Note: the PDK is modified. The flow below ran on IHP SG13G2 with a modified .lib file, in which the cells' delays, pin capacitances and power were randomly rescaled. The results are therefore not those of the original IHP SG13G2. The other PDK files (.lef, .gds, wire RC) are unchanged.

==> src/rtl/cpu_defs_pkg.sv <==
// Shared CPU definitions: opcodes, ALU codes, sequencer state codes
// and the instruction-class decode used by the control sequencer.
package cpu_defs_pkg;

  localparam logic [4:0] OP_LD   = 5'd0;
  localparam logic [4:0] OP_LDI  = 5'd1;
  localparam logic [4:0] OP_ST   = 5'd2;
  localparam logic [4:0] OP_ADD  = 5'd3;
  localparam logic [4:0] OP_SUB  = 5'd4;
  localparam logic [4:0] OP_AND  = 5'd5;
  localparam logic [4:0] OP_OR   = 5'd6;
  localparam logic [4:0] OP_ROR  = 5'd7;
  localparam logic [4:0] OP_ROL  = 5'd8;
  localparam logic [4:0] OP_SHR  = 5'd9;
  localparam logic [4:0] OP_SHRA = 5'd10;
  localparam logic [4:0] OP_SHL  = 5'd11;
  localparam logic [4:0] OP_ADDI = 5'd12;
  localparam logic [4:0] OP_ANDI = 5'd13;
  localparam logic [4:0] OP_ORI  = 5'd14;
  localparam logic [4:0] OP_MUL  = 5'd15;
  localparam logic [4:0] OP_DIV  = 5'd16;
  localparam logic [4:0] OP_NEG  = 5'd17;
  localparam logic [4:0] OP_NOT  = 5'd18;
  localparam logic [4:0] OP_BR   = 5'd19;
  localparam logic [4:0] OP_JR   = 5'd20;
  localparam logic [4:0] OP_JAL  = 5'd21;
  localparam logic [4:0] OP_IN   = 5'd22;
  localparam logic [4:0] OP_OUT  = 5'd23;
  localparam logic [4:0] OP_MFHI = 5'd24;
  localparam logic [4:0] OP_MFLO = 5'd25;
  localparam logic [4:0] OP_NOP  = 5'd26;
  localparam logic [4:0] OP_HALT = 5'd27;

  localparam logic [4:0] ALU_ADD = OP_ADD;

  localparam logic [4:0] S_IDLE = 5'd0;
  localparam logic [4:0] S_T0   = 5'd1;
  localparam logic [4:0] S_T1   = 5'd2;
  localparam logic [4:0] S_T2   = 5'd3;
  localparam logic [4:0] S_T3   = 5'd4;
  localparam logic [4:0] S_T4   = 5'd5;
  localparam logic [4:0] S_T5   = 5'd6;
  localparam logic [4:0] S_T6   = 5'd7;
  localparam logic [4:0] S_T7   = 5'd8;
  localparam logic [4:0] S_HALT = 5'd9;

  typedef enum logic [3:0] {
    C_RTYPE,
    C_UNARY,
    C_MULDIV,
    C_IMM,
    C_LD,
    C_ST,
    C_IN,
    C_OUT,
    C_MFHI,
    C_MFLO,
    C_HALT,
    C_NONE
  } iclass_e;

  function automatic iclass_e classify(
    input logic [4:0] op
  );
    iclass_e c;
    case (op)
      OP_ADD, OP_SUB, OP_AND, OP_OR,
      OP_SHL, OP_SHR, OP_SHRA,
      OP_ROL, OP_ROR:      c = C_RTYPE;
      OP_NEG, OP_NOT:      c = C_UNARY;
      OP_MUL, OP_DIV:      c = C_MULDIV;
      OP_ADDI, OP_ANDI,
      OP_ORI, OP_LDI:      c = C_IMM;
      OP_LD:               c = C_LD;
      OP_ST:               c = C_ST;
      OP_IN:               c = C_IN;
      OP_OUT:              c = C_OUT;
      OP_MFHI:             c = C_MFHI;
      OP_MFLO:             c = C_MFLO;
      OP_HALT:             c = C_HALT;
      default:             c = C_NONE;
    endcase
    return c;
  endfunction

  // ldi/ld/st form an address or value as Rb + C
  function automatic logic [4:0] imm_alu(
    input logic [4:0] op
  );
    logic [4:0] a;
    case (op)
      OP_ANDI: a = OP_AND;
      OP_ORI:  a = OP_OR;
      default: a = ALU_ADD;
    endcase
    return a;
  endfunction

endpackage

==> src/rtl/reg_field_decoder.sv <==
// 4-bit register field to 16-bit one-hot select, gated by an enable.
module reg_field_decoder (
  input  logic [3:0]  field,
  input  logic        en,
  output logic [15:0] onehot
);

  always_comb begin
    onehot = '0;
    if (en) onehot[field] = 1'b1;
  end

endmodule

==> src/rtl/control_sequencer.sv <==
// Moore control sequencer: fetch, per-class execute steps, halt.
// Outputs decode only from the state register and IR.
module control_sequencer
  import cpu_defs_pkg::*;
(
  input  logic        clk,
  input  logic        clear,
  input  logic        run,
  input  logic        mem_ready,
  input  logic [31:0] IR,
  output logic        PCout,
  output logic        MDRout,
  output logic        ZHighout,
  output logic        ZLowout,
  output logic        HIout,
  output logic        LOout,
  output logic        Cout,
  output logic        InPortout,
  output logic [15:0] reg_out,
  output logic [15:0] reg_in,
  output logic        PC_enable,
  output logic        IncPC,
  output logic        MAR_enable,
  output logic        MDRin,
  output logic        mdr_read,
  output logic        mem_write,
  output logic        IR_enable,
  output logic        Yin,
  output logic        HIin,
  output logic        LOin,
  output logic        ZHigh_enable,
  output logic        ZLow_enable,
  output logic        OutPort_enable,
  output logic [4:0]  opcode,
  output logic        halted,
  output logic [4:0]  state_out
);

  logic [4:0] state_q, state_d;
  logic [4:0] done_st;
  logic [4:0] op;
  logic [3:0] ra, rb, rc;
  logic [3:0] rd_field, wr_field;
  logic       rd_en, wr_en;
  logic       unused_ir;
  iclass_e    cls;

  assign op        = IR[31:27];
  assign ra        = IR[26:23];
  assign rb        = IR[22:19];
  assign rc        = IR[18:15];
  assign unused_ir = ^IR[14:0];
  assign cls       = classify(op);
  assign state_out = state_q;
  assign halted    = (state_q == S_HALT);

  always_ff @(posedge clk or negedge clear) begin
    if (!clear) state_q <= S_IDLE;
    else        state_q <= state_d;
  end

  always_comb begin
    done_st = run ? S_T0 : S_IDLE;
    state_d = state_q;
    unique case (state_q)
      S_IDLE: if (run) state_d = S_T0;
      S_T0:   state_d = S_T1;
      S_T1:   if (mem_ready) state_d = S_T2;
      S_T2: begin
        unique case (1'b1)
          cls == C_HALT: state_d = S_HALT;
          cls == C_NONE: state_d = done_st;
          default:       state_d = S_T3;
        endcase
      end
      S_T3: begin
        if (cls inside {C_IN, C_OUT,
                        C_MFHI, C_MFLO})
          state_d = done_st;
        else
          state_d = S_T4;
      end
      S_T4: begin
        if (cls == C_UNARY) state_d = done_st;
        else                state_d = S_T5;
      end
      S_T5: begin
        if (cls inside {C_RTYPE, C_IMM})
          state_d = done_st;
        else
          state_d = S_T6;
      end
      S_T6: begin
        unique case (1'b1)
          cls == C_MULDIV: state_d = done_st;
          cls == C_LD:
            if (mem_ready) state_d = S_T7;
          default:         state_d = S_T7;
        endcase
      end
      S_T7: begin
        if (cls == C_ST) begin
          if (mem_ready) state_d = done_st;
        end else begin
          state_d = done_st;
        end
      end
      S_HALT: state_d = S_HALT;
      default: state_d = S_IDLE;
    endcase
  end

  always_comb begin
    PCout          = 1'b0;
    MDRout         = 1'b0;
    ZHighout       = 1'b0;
    ZLowout        = 1'b0;
    HIout          = 1'b0;
    LOout          = 1'b0;
    Cout           = 1'b0;
    InPortout      = 1'b0;
    PC_enable      = 1'b0;
    IncPC          = 1'b0;
    MAR_enable     = 1'b0;
    MDRin          = 1'b0;
    mdr_read       = 1'b0;
    mem_write      = 1'b0;
    IR_enable      = 1'b0;
    Yin            = 1'b0;
    HIin           = 1'b0;
    LOin           = 1'b0;
    ZHigh_enable   = 1'b0;
    ZLow_enable    = 1'b0;
    OutPort_enable = 1'b0;
    opcode         = 5'd0;
    rd_field       = 4'd0;
    rd_en          = 1'b0;
    wr_field       = 4'd0;
    wr_en          = 1'b0;
    unique case (state_q)
      S_T0: begin
        PCout       = 1'b1;
        MAR_enable  = 1'b1;
        IncPC       = 1'b1;
        ZLow_enable = 1'b1;
      end
      S_T1: begin
        ZLowout   = 1'b1;
        PC_enable = 1'b1;
        mdr_read  = 1'b1;
        MDRin     = 1'b1;
      end
      S_T2: begin
        MDRout    = 1'b1;
        IR_enable = 1'b1;
      end
      S_T3: begin
        case (cls)
          C_RTYPE, C_IMM, C_LD, C_ST: begin
            rd_field = rb;
            rd_en    = 1'b1;
            Yin      = 1'b1;
          end
          C_UNARY: begin
            rd_field    = rb;
            rd_en       = 1'b1;
            opcode      = op;
            ZLow_enable = 1'b1;
          end
          C_MULDIV: begin
            rd_field = ra;
            rd_en    = 1'b1;
            Yin      = 1'b1;
          end
          C_IN: begin
            InPortout = 1'b1;
            wr_field  = ra;
            wr_en     = 1'b1;
          end
          C_OUT: begin
            rd_field       = ra;
            rd_en          = 1'b1;
            OutPort_enable = 1'b1;
          end
          C_MFHI: begin
            HIout    = 1'b1;
            wr_field = ra;
            wr_en    = 1'b1;
          end
          C_MFLO: begin
            LOout    = 1'b1;
            wr_field = ra;
            wr_en    = 1'b1;
          end
          default: ;
        endcase
      end
      S_T4: begin
        case (cls)
          C_RTYPE: begin
            rd_field    = rc;
            rd_en       = 1'b1;
            opcode      = op;
            ZLow_enable = 1'b1;
          end
          C_UNARY: begin
            ZLowout  = 1'b1;
            wr_field = ra;
            wr_en    = 1'b1;
          end
          C_MULDIV: begin
            rd_field     = rb;
            rd_en        = 1'b1;
            opcode       = op;
            ZHigh_enable = 1'b1;
            ZLow_enable  = 1'b1;
          end
          C_IMM, C_LD, C_ST: begin
            Cout        = 1'b1;
            opcode      = imm_alu(op);
            ZLow_enable = 1'b1;
          end
          default: ;
        endcase
      end
      S_T5: begin
        case (cls)
          C_RTYPE, C_IMM: begin
            ZLowout  = 1'b1;
            wr_field = ra;
            wr_en    = 1'b1;
          end
          C_MULDIV: begin
            ZLowout = 1'b1;
            LOin    = 1'b1;
          end
          C_LD, C_ST: begin
            ZLowout    = 1'b1;
            MAR_enable = 1'b1;
          end
          default: ;
        endcase
      end
      S_T6: begin
        case (cls)
          C_MULDIV: begin
            ZHighout = 1'b1;
            HIin     = 1'b1;
          end
          C_LD: begin
            mdr_read = 1'b1;
            MDRin    = 1'b1;
          end
          C_ST: begin
            rd_field = ra;
            rd_en    = 1'b1;
            MDRin    = 1'b1;
          end
          default: ;
        endcase
      end
      S_T7: begin
        case (cls)
          C_LD: begin
            MDRout   = 1'b1;
            wr_field = ra;
            wr_en    = 1'b1;
          end
          C_ST: mem_write = 1'b1;
          default: ;
        endcase
      end
      default: ;
    endcase
  end

  reg_field_decoder u_rd_dec (
    .field  (rd_field),
    .en     (rd_en),
    .onehot (reg_out)
  );

  reg_field_decoder u_wr_dec (
    .field  (wr_field),
    .en     (wr_en),
    .onehot (reg_in)
  );

endmodule
==> config.mk <==
export PLATFORM = ihp-sg13g2
export DESIGN_NAME = control_sequencer
export DESIGN_NICKNAME = d
export VERILOG_FILES = /design/src/rtl/cpu_defs_pkg.sv /design/src/rtl/reg_field_decoder.sv /design/src/rtl/control_sequencer.sv
export SDC_FILE = /design/constraint.sdc
export NUM_CORES = 1
export LEC_CHECK = 0
export BUFFER_PORTS_ARGS = -buffer_cell sg13g2_buf_2
export CORE_MARGIN = 30
export CORE_UTILIZATION = 50
export CTS_CLUSTER_SIZE = 5
export DETAILED_ROUTE_END_ITERATION = 8
export LIB_FILES = /design/modified/sg13g2_stdcell_typ_1p20V_25C.lib
export PLACE_DENSITY_LB_ADDON = 0.15
export SETUP_SLACK_MARGIN = 0.2
export SYNTH_ARGS = -nofsm -noshare
export SYNTH_HDL_FRONTEND = slang
export SYNTH_SLANG_ARGS = --single-unit
==> constraint.sdc <==
create_clock -name clk -period 3.7 [get_ports clk]
set_clock_uncertainty 0.2 [all_clocks]
set_input_delay 0.74 -clock clk [delete_from_list [all_inputs] [get_ports clk]]
set_output_delay 0.74 -clock clk [all_outputs]
set_load 0.01 [all_outputs]
==> ihp-sg13g2_excerpts/config.mk <==
# Some lines of ihp-sg13g2/config.mk
# The design's config.mk overrides what is set with ?=.
export DONT_USE_CELLS += \
sg13g2_lgcp_1 \
sg13g2_sighold \
sg13g2_slgcp_1 \
sg13g2_dfrbp_2
export IO_PLACER_V ?= Metal2
export IO_PLACER_H ?= Metal3
export MIN_ROUTING_LAYER    ?= Metal2
export MAX_ROUTING_LAYER    ?= Metal5
==> ihp-sg13g2_excerpts/tech.lef <==
# Some lines of ihp-sg13g2/lef/sg13g2_tech.lef
LAYER Metal1
  TYPE ROUTING ;
  DIRECTION HORIZONTAL ;
  PITCH 0.42 ;
  WIDTH 0.16 ;
END Metal1
LAYER Metal2
  TYPE ROUTING ;
  DIRECTION VERTICAL ;
  PITCH 0.48 ;
  WIDTH 0.20 ;
END Metal2
LAYER Metal3
  TYPE ROUTING ;
  DIRECTION HORIZONTAL ;
  PITCH 0.42 ;
  WIDTH 0.20 ;
END Metal3
LAYER Metal4
  TYPE ROUTING ;
  DIRECTION VERTICAL ;
  PITCH 0.48 ;
  WIDTH 0.20 ;
END Metal4
LAYER Metal5
  TYPE ROUTING ;
  DIRECTION HORIZONTAL ;
  PITCH 0.42 ;
  WIDTH 0.20 ;
END Metal5
# Some lines of ihp-sg13g2/lef/sg13g2_stdcell.lef
SITE CoreSite
  CLASS CORE ;
  SIZE 0.48 BY 3.78 ;
END CoreSite
==> ihp-sg13g2_excerpts/setRC.tcl <==
# Some lines of ihp-sg13g2/setRC.tcl
# Resistance in kohm and capacitance in pF, per um of wire. Final timing uses extracted values instead.
set_layer_rc -layer Metal2 -resistance 2.53519E-03 -capacitance 1.69121E-04
set_layer_rc -layer Metal3 -resistance 1.54329E-03 -capacitance 1.82832E-04
set_layer_rc -layer Metal4 -resistance 6.31424E-04 -capacitance 1.66454E-04
set_layer_rc -layer Metal5 -resistance 6.84051E-04 -capacitance 8.57431E-05
set_wire_rc -signal -resistance 2.07259E-03 -capacitance 1.73072E-04
set_wire_rc -clock -resistance 2.48603E-03 -capacitance 1.44812E-04
==> ihp-sg13g2_excerpts/modified/cells.lib <==
/* Modified .lib (not the original IHP SG13G2 values) */
/* Excerpt of the modified library that the flow read. It holds, for a selection of cell families,
   the type with the most instances after synthesis (run 1). It also covers part of the worst setup
   path after synthesis (run 1). Some of that path's arcs have their delay table, with only the
   index points near the path's slews and loads. Of an arc's conditions, only those that set its
   delay on the path are kept. The other tables are samples, cut to their first index points.
   Everything else is left out. */
/* /design/modified/sg13g2_stdcell_typ_1p20V_25C.lib (modified) */
library (sg13g2_stdcell_typ_1p20V_25C) {
  delay_model : table_lookup;
  capacitive_load_unit (1,pf);
  leakage_power_unit : "1pW";
  time_unit : "1ns";
  voltage_unit : "1V";
  input_threshold_pct_fall : 50;
  input_threshold_pct_rise : 50;
  nom_voltage : 1.2;
  output_threshold_pct_fall : 50;
  output_threshold_pct_rise : 50;
  slew_lower_threshold_pct_fall : 20;
  slew_lower_threshold_pct_rise : 20;
  slew_upper_threshold_pct_fall : 80;
  slew_upper_threshold_pct_rise : 80;
  power_lut_template (POWER_7x7ds1) {
    variable_1 : input_transition_time;
    variable_2 : total_output_net_capacitance;
  }
  lu_table_template (TIMING_DELAY_7x7ds1) {
    variable_1 : input_net_transition;
    variable_2 : total_output_net_capacitance;
  }
  power_lut_template (passive_POWER_7x1ds1) {
    variable_1 : input_transition_time;
  }
  cell (sg13g2_a21oi_1) {
    area : 9.072;
    cell_leakage_power : 84.713;
    pin (Y) {
      direction : "output";
      function : "!((A1*A2)+B1)";
    }
    pin (A1) {
      direction : "input";
      capacitance : 0.00352629;
      rise_capacitance : 0.00349353;
      fall_capacitance : 0.00355905;
    }
    pin (A2) {
      direction : "input";
      capacitance : 0.0035679;
      rise_capacitance : 0.00362211;
      fall_capacitance : 0.0035137;
    }
    pin (B1) {
      direction : "input";
      capacitance : 0.0033676;
      rise_capacitance : 0.0034501;
      fall_capacitance : 0.00328511;
    }
  }
  cell (sg13g2_a221oi_1) {
    area : 14.5152;
    pin (Y) {
      direction : "output";
      function : "!((A1*A2)+(B1*B2)+C1)";
      timing () {
        related_pin : "A2";
        timing_sense : negative_unate;
        timing_type : combinational;
        when : "(A1 * B1 * !B2 * !C1)";
        cell_rise (TIMING_DELAY_7x7ds1) {
          index_1 ("0.0966, 0.174");
          index_2 ("0.001, 0.0234");
          values ( \
            "0.135488, 0.318321", \
            "0.154199, 0.339632" \
          );
        }
      }
    }
    pin (A1) {
      direction : "input";
      capacitance : 0.00347086;
      rise_capacitance : 0.00344126;
      fall_capacitance : 0.00350046;
    }
    pin (A2) {
      direction : "input";
      capacitance : 0.00351289;
      rise_capacitance : 0.00356939;
      fall_capacitance : 0.0034564;
    }
    pin (B1) {
      direction : "input";
      capacitance : 0.0034217;
      rise_capacitance : 0.00341197;
      fall_capacitance : 0.00343143;
    }
    pin (B2) {
      direction : "input";
      capacitance : 0.00353409;
      rise_capacitance : 0.00360974;
      fall_capacitance : 0.00345845;
    }
    pin (C1) {
      direction : "input";
      capacitance : 0.0033414;
      rise_capacitance : 0.00343204;
      fall_capacitance : 0.00325076;
    }
  }
  cell (sg13g2_and2_1) {
    area : 9.072;
    cell_leakage_power : 101.831;
    pin (X) {
      direction : "output";
      function : "(A*B)";
      timing () {
        related_pin : "B";
        timing_sense : positive_unate;
        timing_type : combinational;
        cell_rise (TIMING_DELAY_7x7ds1) {
          index_1 ("0.0186, 0.0966, 0.174, 0.3294");
          index_2 ("0.001, 0.0234, 0.039");
          values ( \
            "0.0992102, 0.19559, 0.256616", \
            "0.142495, 0.23998, 0.301084", \
            "0.172004, 0.271166, 0.33235", \
            "0.21457, 0.317265, 0.37834" \
          );
        }
      }
      internal_power () {
        related_pin : "B";
        rise_power (POWER_7x7ds1) {
          index_1 ("0.0186, 0.0966, 0.174");
          index_2 ("0.001, 0.0234, 0.039");
          values ( \
            "0.00754897, 0.00793777, 0.00794004", \
            "0.0073108, 0.00765885, 0.00775191", \
            "0.00726741, 0.00755754, 0.00759113" \
          );
        }
      }
    }
    pin (A) {
      direction : "input";
      capacitance : 0.00305107;
      rise_capacitance : 0.00305324;
      fall_capacitance : 0.00304889;
    }
    pin (B) {
      direction : "input";
      capacitance : 0.00304334;
      rise_capacitance : 0.0031074;
      fall_capacitance : 0.00297929;
    }
  }
  cell (sg13g2_buf_1) {
    area : 7.2576;
    cell_leakage_power : 67.2934;
    pin (X) {
      direction : "output";
      function : "A";
    }
    pin (A) {
      direction : "input";
      capacitance : 0.00242183;
      rise_capacitance : 0.00245322;
      fall_capacitance : 0.00239043;
    }
  }
  cell (sg13g2_buf_8) {
    area : 23.5872;
    pin (X) {
      direction : "output";
      function : "A";
      timing () {
        related_pin : "A";
        timing_sense : positive_unate;
        timing_type : combinational;
        cell_fall (TIMING_DELAY_7x7ds1) {
          index_1 ("0.0186, 0.0966");
          index_2 ("0.001, 0.1872");
          values ( \
            "0.0611496, 0.124726", \
            "0.0971921, 0.161942" \
          );
        }
      }
    }
    pin (A) {
      direction : "input";
      capacitance : 0.00916538;
      rise_capacitance : 0.00931847;
      fall_capacitance : 0.00901231;
    }
  }
  cell (sg13g2_dfrbpq_1) {
    area : 48.9888;
    cell_leakage_power : 301.204;
    pin (Q) {
      direction : "output";
      function : "IQ";
      timing () {
        related_pin : "CLK";
        timing_sense : non_unate;
        timing_type : rising_edge;
        cell_rise (TIMING_DELAY_7x7ds1) {
          index_1 ("0.0186, 0.0966, 0.174");
          index_2 ("0.001, 0.0234");
          values ( \
            "0.168817, 0.23928", \
            "0.209394, 0.280478", \
            "0.237116, 0.30807" \
          );
        }
      }
    }
    pin (CLK) {
      direction : "input";
      capacitance : 0.00221574;
      rise_capacitance : 0.00237548;
      fall_capacitance : 0.00202938;
      internal_power () {
        rise_power (passive_POWER_7x1ds1) {
          index_1 ("0.0186, 0.0966, 0.174");
          values ( \
            "0.00718042, 0.00692933, 0.00694648" \
          );
        }
      }
    }
    pin (D) {
      direction : "input";
      capacitance : 0.0011357;
      rise_capacitance : 0.00112762;
      fall_capacitance : 0.00114378;
    }
    pin (RESET_B) {
      direction : "input";
      capacitance : 0.00406933;
      rise_capacitance : 0.00407727;
      fall_capacitance : 0.0040627;
    }
    ff (IQ,IQN) {
      clear : "RESET_B'";
      clocked_on : "CLK";
      next_state : "D";
    }
  }
  cell (sg13g2_inv_1) {
    area : 5.4432;
    cell_leakage_power : 43.4722;
    pin (Y) {
      direction : "output";
      function : "!(A)";
      timing () {
        related_pin : "A";
        timing_sense : negative_unate;
        timing_type : combinational;
        cell_rise (TIMING_DELAY_7x7ds1) {
          index_1 ("0.0186, 0.0966, 0.174");
          index_2 ("0.001, 0.0234");
          values ( \
            "0.0222099, 0.0916887", \
            "0.0430201, 0.137569", \
            "0.053416, 0.173912" \
          );
        }
      }
    }
    pin (A) {
      direction : "input";
      capacitance : 0.0025807;
      rise_capacitance : 0.00262728;
      fall_capacitance : 0.00253414;
    }
  }
  cell (sg13g2_mux2_1) {
    area : 18.144;
    cell_leakage_power : 167.511;
    pin (X) {
      direction : "output";
      function : "(!S*A0)+(S*A1)";
      timing () {
        related_pin : "A0";
        timing_sense : positive_unate;
        timing_type : combinational;
        cell_rise (TIMING_DELAY_7x7ds1) {
          index_1 ("0.0186, 0.0966");
          index_2 ("0.001, 0.0234");
          values ( \
            "0.0645429, 0.122237", \
            "0.0935559, 0.151521" \
          );
        }
      }
    }
    pin (A0) {
      direction : "input";
      capacitance : 0.00333666;
      rise_capacitance : 0.00338761;
      fall_capacitance : 0.0032857;
    }
    pin (A1) {
      direction : "input";
      capacitance : 0.00346153;
      rise_capacitance : 0.00351228;
      fall_capacitance : 0.00341078;
    }
    pin (S) {
      direction : "input";
      capacitance : 0.00606037;
      rise_capacitance : 0.00611591;
      fall_capacitance : 0.00600484;
    }
  }
  cell (sg13g2_nand2_1) {
    area : 7.2576;
    cell_leakage_power : 69.0588;
    pin (Y) {
      direction : "output";
      function : "!(A*B)";
      timing () {
        related_pin : "A";
        timing_sense : negative_unate;
        timing_type : combinational;
        cell_rise (TIMING_DELAY_7x7ds1) {
          index_1 ("0.0186, 0.0966");
          index_2 ("0.001, 0.0234");
          values ( \
            "0.0184016, 0.0703568", \
            "0.0354015, 0.104906" \
          );
        }
      }
    }
    pin (A) {
      direction : "input";
      capacitance : 0.00328996;
      rise_capacitance : 0.00333751;
      fall_capacitance : 0.00324241;
    }
    pin (B) {
      direction : "input";
      capacitance : 0.00339506;
      rise_capacitance : 0.00352947;
      fall_capacitance : 0.00326063;
    }
  }
  cell (sg13g2_nor2_1) {
    area : 7.2576;
    cell_leakage_power : 69.6557;
    pin (Y) {
      direction : "output";
      function : "!(A+B)";
      timing () {
        related_pin : "A";
        timing_sense : negative_unate;
        timing_type : combinational;
        cell_rise (TIMING_DELAY_7x7ds1) {
          index_1 ("0.0186, 0.0966, 0.174");
          index_2 ("0.001, 0.0234");
          values ( \
            "0.0415284, 0.171188", \
            "0.0649545, 0.202", \
            "0.0776833, 0.228884" \
          );
        }
      }
    }
    pin (A) {
      direction : "input";
      capacitance : 0.00285824;
      rise_capacitance : 0.00283145;
      fall_capacitance : 0.00288503;
    }
    pin (B) {
      direction : "input";
      capacitance : 0.00274392;
      rise_capacitance : 0.0028132;
      fall_capacitance : 0.00267462;
    }
  }
  cell (sg13g2_o21ai_1) {
    area : 9.072;
    cell_leakage_power : 89.9144;
    pin (Y) {
      direction : "output";
      function : "!((A1+A2)*B1)";
      timing () {
        related_pin : "A2";
        timing_sense : negative_unate;
        timing_type : combinational;
        cell_rise (TIMING_DELAY_7x7ds1) {
          index_1 ("0.0186, 0.0966, 0.174");
          index_2 ("0.001, 0.0234, 0.039");
          values ( \
            "0.0596535, 0.220691, 0.330211", \
            "0.0896553, 0.257032, 0.36691", \
            "0.110713, 0.292531, 0.402856" \
          );
        }
        cell_fall (TIMING_DELAY_7x7ds1) {
          index_1 ("0.0186, 0.0966, 0.174");
          index_2 ("0.001, 0.0234");
          values ( \
            "0.0401088, 0.136346", \
            "0.0638169, 0.172116", \
            "0.0767767, 0.201605" \
          );
        }
      }
      internal_power () {
        related_pin : "B1";
        rise_power (POWER_7x7ds1) {
          index_1 ("0.0186, 0.0966, 0.174");
          index_2 ("0.001, 0.0234, 0.039");
          values ( \
            "0.00146722, 0.00191215, 0.00190555", \
            "0.00133435, 0.00170767, 0.00174143", \
            "0.00146281, 0.00158234, 0.00170048" \
          );
        }
      }
    }
    pin (A1) {
      direction : "input";
      capacitance : 0.00310183;
      rise_capacitance : 0.00318705;
      fall_capacitance : 0.00301661;
    }
    pin (A2) {
      direction : "input";
      capacitance : 0.00307335;
      rise_capacitance : 0.00324534;
      fall_capacitance : 0.00290137;
    }
    pin (B1) {
      direction : "input";
      capacitance : 0.00295286;
      rise_capacitance : 0.00303565;
      fall_capacitance : 0.00287007;
    }
  }
  cell (sg13g2_or2_1) {
    area : 9.072;
    cell_leakage_power : 59.7454;
    pin (X) {
      direction : "output";
      function : "(A+B)";
      timing () {
        related_pin : "A";
        timing_sense : positive_unate;
        timing_type : combinational;
        cell_rise (TIMING_DELAY_7x7ds1) {
          index_1 ("0.0186, 0.0966");
          index_2 ("0.001, 0.0234");
          values ( \
            "0.045657, 0.0990962", \
            "0.0757596, 0.129623" \
          );
        }
      }
    }
    pin (A) {
      direction : "input";
      capacitance : 0.00293781;
      rise_capacitance : 0.00292657;
      fall_capacitance : 0.00294905;
    }
    pin (B) {
      direction : "input";
      capacitance : 0.00273357;
      rise_capacitance : 0.00279526;
      fall_capacitance : 0.00267187;
    }
  }
  cell (sg13g2_tielo) {
    area : 7.2576;
    cell_leakage_power : 34.1303;
    pin (L_LO) {
      direction : "output";
      function : "0";
    }
  }
  cell (sg13g2_xnor2_1) {
    area : 14.5152;
    cell_leakage_power : 161.657;
    pin (Y) {
      direction : "output";
      function : "!(A^B)";
      timing () {
        related_pin : "A";
        timing_sense : non_unate;
        timing_type : combinational;
        cell_rise (TIMING_DELAY_7x7ds1) {
          index_1 ("0.0186, 0.0966, 0.174");
          index_2 ("0.001, 0.0234, 0.039");
          values ( \
            "0.0489565, 0.167773, 0.248712", \
            "0.073744, 0.196725, 0.277991", \
            "0.0891425, 0.22173, 0.303699" \
          );
        }
      }
    }
    pin (A) {
      direction : "input";
      capacitance : 0.00635262;
      rise_capacitance : 0.00639013;
      fall_capacitance : 0.00631512;
    }
    pin (B) {
      direction : "input";
      capacitance : 0.00574979;
      rise_capacitance : 0.00577386;
      fall_capacitance : 0.00572572;
    }
  }
}
(results with the modified .lib)
Use of the excerpt's cells after synthesis (run 1)
- instances and area (cell ; count ; area of all instances (sq um)):
    and2_1 ; 32 ; 290.3
    nor2_1 ; 24 ; 174.2
    nand2_1 ; 23 ; 166.9
    o21ai_1 ; 21 ; 190.5
    inv_1 ; 19 ; 103.4
    a21oi_1 ; 8 ; 72.6
    buf_1 ; 8 ; 58.1
    a221oi_1 ; 7 ; 101.6
    or2_1 ; 7 ; 63.5
    dfrbpq_1 ; 4 ; 196.0
    mux2_1 ; 4 ; 72.6
    buf_8 ; 1 ; 23.6
    xnor2_1 ; 1 ; 14.5
    tielo ; 1 ; 7.3
    types not in the excerpt (17) ; 83 ; 868.9
    total ; 243 ; 2403.9

Slew, load and delay along the worst setup path after synthesis (run 1)
No wires, ideal clock.
- path kind: input port to output port
- input arrival: 0.7400 ns
- arc by arc (cell ; arc ; edges ; input transition (ns) ; output load (pF) ; cell delay (ns) ; output arrival (ns)):
    buf_8 ; A->X ; fall->fall ; 0.0000 ; 0.0275 ; 0.0616 ; 0.8016
    and2_1 ; B->X ; fall->fall ; 0.0245 ; 0.0029 ; 0.0966 ; 0.8981
    o21ai_1 ; A2->Y ; fall->rise ; 0.0294 ; 0.0066 ; 0.1046 ; 1.0027
    and3_2 ; C->X ; rise->rise ; 0.1046 ; 0.0131 ; 0.2533 ; 1.2560
    o21ai_1 ; A2->Y ; rise->fall ; 0.0760 ; 0.0204 ; 0.1483 ; 1.4044
    a221oi_1 ; A2->Y ; fall->rise ; 0.1388 ; 0.0144 ; 0.2561 ; 1.6605
    and2_1 ; B->X ; rise->rise ; 0.2263 ; 0.0092 ; 0.2231 ; 1.8836
    and2_1 ; B->X ; rise->rise ; 0.0788 ; 0.0100 ; 0.1717 ; 2.0553
- data arrival time: 2.0553 ns
- required time: 2.7600 ns
- setup slack: 0.7047 ns

(results with the modified .lib)
==> metrics.txt, run 1 <==
PD cells 131 mW/mm^2; post-synthesis mux area share 0.0302; Synth area leader and2_1; vias in the first global route 1794; Setup Crit Path Kind in2out; Final Setup Violations 0; R2R Setup Slk 2.26 ns; Vias 1860; synth unique cells 31; XOR/XNOR share of the synthesized area 0.00604; Tightest Hold Check Type reg2reg; worst-skew pair later-pin latency 0.13 ns; Placer Congestion 0.522; Area Growth Syn to Fin 31.8%; n_taps 0; setup_tns 0 ns; beginning of the critical path IR[31]; max-fanout violation count 0; period utilization 0.900; top cells by instance count after synthesis and2_1, nor2_1, nand2_1; PostCTS Resize Cnt 0; f_max 300 MHz; outcome finished clean; Hold Fails Final Rpt 0; synthesized flop and latch total 4; max_cap viols 0; gr ovfl total 0; core area 0.00467 sq mm; Iter 0 DRT Violations 112; Worst Tran Pin Value 0.325 ns; DRT Wirelength 7.95 mm; main combinational cell family by area after synthesis simple AND/OR/NAND/NOR gates; CTS Sinks 4; Final HPWL DP 7.12 mm; Mapped Nets 279; clock slew seen by the registers of the worst setup and hold paths 0.03 ns; Syn. warnings 1; die area 0.0167 sq mm; postcts setup bufs 0; synthesized instance count 243; ANT cells 0; P_leak 66.8 nW; Pre-Repair DR Iteration Count 4; post-route ant nets 0; GRT Overall Usage 0.0616; global-route wire length before repair 11.5 mm; Rows 18; # hold bufs at CTS 0; reg2reg start state_out[1]$_DFFE_PN0P_; maximum root-to-sink buffer count 2; nets@finish 370; Final min period 3.33 ns; residual DRC count 0; initial core utilization 0.515; Clock Tree Root buf_2; Worst Setup Start Kind input port; Netlist Area Pre-Place 0.00240 sq mm; ys flop type dfrbpq_1; port bufs 83; Hold Crit Start state_out[1]$_DFFE_PN0P_; unrepaired setup endpoints after global routing no; WL/cell 23.9 microns; cell with the most instances after synthesis and2_1; hold slack 0.299 ns; CTS Buf Count 3; Die X 129 microns; placed cell areas 0.00314 sq mm; IO Pins 100; initial antenna violation count 0; Final Cell Area 0.00317 sq mm; area fraction of the dominant cell type after synthesis 0.121; critical path required time 2.76 ns; Largest register FFs 4; Compound-Gate Fraction of Synth Area 0.189; CTS tree built; Simple-Gate Fraction of Synth Area 0.591; Slew Viols, Final 0; Final WS setup 0.371 ns; Syn Area/Cell 9.89 sq um; pre-CTS WS 0.394 ns; die height 129 microns; CP max FO 7; CP Data Arrival Time 2.39 ns; Peak VDD IR 0.629 mV; htree depth 1; layout cell share with drive strength beyond 1 0.271; vias per cell 5.60; Rel. slew slack 0.870; largest cells by area after synthesis and2_1, dfrbpq_1, o21ai_1, nor2_1, nand2_1; Seq/Total Area, Yosys 0.0815; Setup crit end kind primary output; largest net degree at the start of global routing 9
## final timing paths
| check | cells after the start | endpoint |
|---|---|---|
| worst max-delay path | 10 | reg_out[13] |
| worst min-delay path | 2 | state_out[1]$_DFFE_PN0P_ |
| worst max register to register | 6 | state_out[0]$_DFFE_PN0P_ |
| worst min register to register | 2 | state_out[1]$_DFFE_PN0P_ |
| max in group asynchronous | 1 | state_out[3]$_DFFE_PN0P_ |
| min in group asynchronous | 1 | state_out[1]$_DFFE_PN0P_ |
## through the flow
| stage | instances | total power [mW] | utilization |
|---|---|---|---|
| 6_report | 332 | 0.414 | 0.678 |
| 5_1_grt | 332 | 0.453 | 0.678 |
| 4_1_cts | 332 | 0.417 | 0.678 |
| 3_5_place_dp | 329 | 0.393 | 0.672 |
| 3_3_place_gp | 329 | 0.389 | 0.672 |
| 2_1_floorplan | 243 | 0.269 | - |
## cells by family after synthesis
group,count (synthesis)
compound gates,44
xor+xnor,1
buf+inv,32
flops,4
mux,4
other cells,1
simple gates,157
## final cells by class
class,instances,area [sq um]
Tie cell,1,7.26
Multi-Input combinational cell,206,1960
Fill cell,300,1500
Clock buffer,3,27.2
Inverter,19,103
Sequential cell,4,196
Timing Repair Buffer,99,871
## report_power, final
part | switching (mW) | internal [mW]
registers | 0.0182 | 0.0579
clock network | 0.00952 | 0.0132
logic | 0.199 | 0.116
## placed cells by master, fill, tap and decap left out, drive strengths merged, types with 5 or more instances in the layout
master    n
buf     102
and2     32
nand2b    9
a22oi     6
or2       7
nor2     24
nand3    11
nand4     5
o21ai    21
nor3     18
nor2b    13
a21oi     8
a221oi    7
nand2    23
inv      19
## worst max-delay path, cell delays in order
cell and delay, ns:
buf_2 0.09, buf_1 0.15, buf_2 0.14, nor3_2 0.06
a22oi_1 0.17, o21ai_1 0.24, a221oi_1 0.30, nor2b_1 0.23
and2_1 0.18, buf_2 0.09
## routing by layer
layer | track usage | up-vias | wire [microns]
Metal2 | 0.159 | 823 | 4560
Metal5 | 0 | - | 0
Metal3 | 0.0937 | 30 | 3220
Metal1 | - | 1007 | -
Metal4 | 0.00114 | 0 | 162
No activity file was read; power rests on OpenSTA's default activity.
==> inputs of run 2 (changes only) <==
PLACE_DENSITY = 0.95   (was default)
PLACE_DENSITY_LB_ADDON = default   (was 0.15)
SKIP_LAST_GASP = 1   (was default)
(results with the modified .lib)
==> run 2 against run 1 <==
Worst hold slack better by 0.0033 ns; combinational power is 4% higher; sequential cell count is the same; count of clock-buffer cells in the layout unchanged; largest cell class unchanged; largest power group unchanged.
==> metrics.txt, run 2 (synthesis gave the netlist of run 1 again) <==
outcome finished clean; die area 0.0167 sq mm (unchanged); largest net degree at the start of global routing 9 (unchanged); unrepaired setup endpoints after global routing no; f_max 293 MHz (-2.4%); ANT cells 0 (unchanged); residual DRC count 0 (unchanged); hold slack 0.302 ns (+0.00327 ns); wire length on Metal2 5.04 mm (+10%); CP max FO 8 (+1); P_leak 69.9 nW (+4.6%); Largest register FFs 4 (unchanged); nets@finish 374 (+1.1%); core area 0.00467 sq mm (unchanged); Final Setup Violations 0 (unchanged); WL/cell 25.6 microns (+6.9%); most frequent cells in the layout buf_2, and2_1, nor2_1; Final Core Density 0.685 (+0.00622); Max Used Layer Metal4; htree depth 1 (unchanged); Final min period 3.41 ns (+0.0806 ns); PD cells 133 mW/mm^2 (+1.8%); CTS Buf Count 3 (unchanged); CTS Sinks 4 (unchanged); Worst Setup Start Kind input port; Vias 1967 (+5.8%); pre-CTS WS 0.316 ns (-0.0779 ns); Rel. slew slack 0.850 (-0.0204); n_taps 0 (unchanged); most common cell after layout, fill and taps aside buf_2; max_cap viols 0 (unchanged); CTS tree built; PostCTS Resize Cnt 0 (unchanged); setup_tns 0 ns (unchanged); Final WS setup 0.291 ns (-0.0806 ns); Setup Crit Path Kind in2out; CP Data Arrival Time 2.47 ns (+0.08 ns); DR WL Metal3 3.18 mm (-1.3%); Clock Tree Root buf_2; vias in the first global route 1855 (+3.4%); wire length on Metal4 376 microns (+130%); max-fanout violation count 0 (unchanged); layout cell share with drive strength beyond 1 0.268 (-0.00323); Final HPWL DP 7.51 mm (+5.5%); initial antenna violation count 0 (unchanged); clock slew seen by the registers of the worst setup and hold paths 0.02 ns (about the same); Placer Congestion 0.557 (+6.9%); Tightest Hold Check Type reg2reg; initial core utilization 0.515 (unchanged); Iter 0 DRT Violations 244 (+120%); worst-skew pair later-pin latency 0.13 ns (about the same); post-route ant nets 0 (unchanged); maximum root-to-sink buffer count 2 (unchanged); R2R depth 6 (unchanged); Setup crit end kind primary output; Hold Fails Final Rpt 0 (unchanged); Slew Viols, Final 0 (unchanged); IO Pins 100 (unchanged); Area Growth Syn to Fin 33.0%; Rows 18 (unchanged); Die X 129 microns (unchanged); gr ovfl total 0 (unchanged); critical path required time 2.76 ns (about the same); port bufs 83 (unchanged); DRT Wirelength 8.60 mm (+8.2%); global-route wire length before repair 12.0 mm (+4.8%); Pre-Repair DR Iteration Count 4 (unchanged); die height 129 microns (unchanged); period utilization 0.921 (+0.0218); Peak VDD IR 0.566 mV (-10%); vias per cell 5.85 (+4.5%); WHS Path Cells 2 (unchanged); Worst Tran Pin Value 0.376 ns (+0.0511 ns); GRT Overall Usage 0.0645 (+0.00298)
## run 2: worst paths after layout
kind	endpoint	start	slack (ns)
min in group asynchronous	state_out[1]$_DFFE_PN0P_	clear	0.61
hold reg to reg	state_out[3]$_DFFE_PN0P_	state_out[3]$_DFFE_PN0P_	0.30
hold / removal	state_out[3]$_DFFE_PN0P_	state_out[3]$_DFFE_PN0P_	0.30
setup / recovery	reg_out[4]	IR[30]	0.29
setup reg to reg	state_out[0]$_DFFE_PN0P_	state_out[2]$_DFFE_PN0P_	2.24
max in group asynchronous	state_out[3]$_DFFE_PN0P_	clear	2.67
## run 2: layer usage
| layer | up-vias | track usage |
|---|---|---|
| Metal3 | 80 | 0.0902 |
| Metal2 | 864 | 0.177 |
| Metal5 | - | 0 |
| Metal1 | 1023 | - |
| Metal4 | 0 | 0.00199 |
## run 2: area by class of cell
class | count | area, sq um
multi-input combinational | 206 | 1960
inverter | 19 | 103
fill | 261 | 1470
clock buffer | 3 | 27.2
tie | 1 | 7.26
sequential | 4 | 196
timing repair buffer | 103 | 900
## run 2: power breakdown
| part | switching (mW) | internal [mW] |
|---|---|---|
| logic | 0.211 | 0.118 |
| clock network | 0.00867 | 0.0132 |
| registers | 0.0171 | 0.0579 |
| total | 0.237 | 0.189 |
## run 2: through the flow
stage          total power [mW]  cells  area [sq um]
6_report                  0.426    336          3200
4_1_cts                   0.423    332          3170
3_3_place_gp              0.384    329          3140
2_1_floorplan             0.269    243          2400
3_5_place_dp              0.399    329          3140
5_1_grt                   0.463    336          3200
## run 2: critical path, cell delays in order
cell and delay (ns):
buf_2 0.07, buf_1 0.13, nor2b_1 0.18, a22oi_1 0.13
and3_2 0.20, o21ai_1 0.23, buf_1 0.15, nand2_1 0.09
a221oi_1 0.24, and2_1 0.21, buf_2 0.10
## run 2: timing repair
item | in CTS | in global routing
setup buffers | 0 | 4
hold buffers | 0 | 0
endpoints found under the hold margin | 0 | 0
setup endpoints to repair | 0 | 12
==> inputs of run 3 (changes only) <==
CORE_UTILIZATION = 45   (was 50)
PLACE_DENSITY = 0.87   (was 0.95)
clock period = 4.15 ns   (was 3.7 ns; I/O delays follow)
(results with the modified .lib)
==> run 3 against run 2 <==
Non-clock buffer count shrank 6; clock power grew 44%; sequential cell count stayed put; via count fell by 2.7%; worst setup slack better by 0.22 ns; design area is 0.91% lower; final cell count fell by 1.8%; global-route usage down 0.41 points; critical endpoint is now reg_out[14]; highest routed layer unchanged.
==> metrics.txt, run 3 (synthesis gave the netlist of run 1 again) <==
maximum root-to-sink buffer count 2 (unchanged); max_cap viols 0 (unchanged); Slew Viols, Final 0 (unchanged); largest net degree at the start of global routing 9 (unchanged); register area 196 sq um (unchanged); vias in the first global route 1838 (-0.92%); grt Metal2 use 0.159 (-0.0173); Fill cells 346 (+33%); critical path required time 3.12 ns (+0.36 ns); setup_tns 0 ns (unchanged); n_taps 0 (unchanged); CP max FO 8 (unchanged); GRT Overall Usage 0.0605 (-0.00407); Rows 19 (+1); port bufs 83 (unchanged); vias per cell 5.80 (-0.98%); multi-input logic area 0.00196 sq mm (unchanged); Final min period 3.64 ns; Finished Layout Cells 330 (-1.8%); Placed Cells 327 (-0.61%); Placer Congestion 0.541 (-2.9%); pre-CTS WS 0.544 ns (+0.227 ns); GRT Max-Usage Layer Metal2; Peak VDD IR 0.742 mV (+31%); unrepaired setup endpoints after global routing no; worst-skew pair later-pin latency 0.15 ns (+0.02 ns); DRT Wirelength 8.42 mm (-2.1%); global-route wire length before repair 12.2 mm (+1.9%); die height 133 microns (+2.9%); Vias 1913 (-2.7%); CP Data Arrival Time 2.61 ns (+0.14 ns); most frequent cells in the layout buf_2, and2_1, nor2_1; clock slew seen by the registers of the worst setup and hold paths 0.03 ns (about the same); grt Metal4 use 0 (-0.00199); # hold bufs at CTS 0 (unchanged); PD cells 121 mW/mm^2 (-8.9%); P_leak 86.2 nW (+23%); f_max 275 MHz; die area 0.0177 sq mm (+5.9%); layout cell share with drive strength beyond 1 0.270 (+0.00184); nets@finish 368 (-1.6%); beginning of the critical path IR[28]; Final WS setup 0.513 ns (+0.222 ns); core area 0.00521 sq mm (+11%); post-route ant nets 0 (unchanged); reg2reg start state_out[1]$_DFFE_PN0P_; Iter 0 DRT Violations 165 (-32%); Worst Tran Pin Value 0.336 ns (-0.0407 ns); Worst Setup Start Kind input port; period utilization 0.876; max-fanout violation count 0 (unchanged); Hold Crit Start state_out[3]$_DFFE_PN0P_; Area Growth Syn to Fin 31.8%; Hold Fails Final Rpt 0 (unchanged); Final Setup Violations 0 (unchanged); Final Power 0.384 mW (-9.7%); Final HPWL DP 7.36 mm (-2.0%); htree depth 1 (unchanged); Setup crit end kind primary output; Largest register FFs 4 (unchanged); outcome finished clean; Tightest Hold Check Type reg2reg; most common cell after layout, fill and taps aside buf_2; Rel. slew slack 0.866 (+0.0162); residual DRC count 0 (unchanged); initial antenna violation count 0 (unchanged); IO Pins 100 (unchanged); Pre-Repair DR Iteration Count 4 (unchanged); Die X 133 microns (+2.9%); GR Util Metal3 0.0906 (+0.000387); CTS Buf Count 3 (unchanged); CTS tree built; Clock Tree Root buf_4; gr ovfl total 0 (unchanged); initial core utilization 0.462 (-0.0529); CTS Sinks 4 (unchanged); WL/cell 25.5 microns (-0.31%); hold slack 0.311 ns (+0.00906 ns); postcts setup bufs 0 (unchanged); PostCTS Resize Cnt 0 (unchanged); Setup Crit Path Kind in2out; ANT cells 0 (unchanged)
run 3: cell count changes in the layout (fill, tap and decap cells not counted):
cell / previous run / this run
buf_1: 19 / 14
buf_2: 87 / 83
buf_4: 0 / 3
run 3: layer usage:
metal / wire length (microns) / vias to the layer above
Metal2: 4900 / 856
Metal3: 3330 / 50
Metal1: - / 1007
Metal5: 0 / -
Metal4: 184 / 0
run 3: report_power, final:
part	total, mW	internal, mW	switching (mW)
combinational	0.287	0.103	0.184
clock	0.0316	0.0220	0.00957
sequential	0.0659	0.0516	0.0143
total	0.384	0.177	0.208
run 3: per-stage QoR:
| step | area [sq um] | utilization |
|---|---|---|
| global placement | 3120 | 0.600 |
| global route | 3170 | 0.609 |
| CTS | 3170 | 0.609 |
| finish | 3170 | 0.609 |
| detailed placement | 3120 | 0.600 |
| floorplan | 2400 | - |
run 3: final cells by class:
class                           instances  share of cell area
Clock buffer                            3              0.0137
Inverter                               19              0.0326
Multi-Input combinational cell        206               0.620
Sequential cell                         4              0.0619
Tie cell                                1             0.00229
Timing Repair Buffer                   97               0.270
run 3: final timing paths:
| check | endpoint | slack [ns] | cells past startpoint |
|---|---|---|---|
| max | reg_out[14] | 0.51 | 10 |
| max reg2reg | state_out[3]$_DFFE_PN0P_ | 2.67 | 6 |
| min in group asynchronous | state_out[0]$_DFFE_PN0P_ | 0.68 | 1 |
| max in group asynchronous | state_out[2]$_DFFE_PN0P_ | 3.05 | 1 |
| min | state_out[3]$_DFFE_PN0P_ | 0.31 | 2 |
| min reg2reg | state_out[3]$_DFFE_PN0P_ | 0.31 | 2 |
run 3: worst max-delay path, cell delays in order:
cell	delay, ns
buf_2	0.06
buf_1	0.15
nor2_1	0.13
a22oi_1	0.13
and3_2	0.27
o21ai_1	0.18
a221oi_1	0.31
nor2b_1	0.26
and2_1	0.20
buf_2	0.09
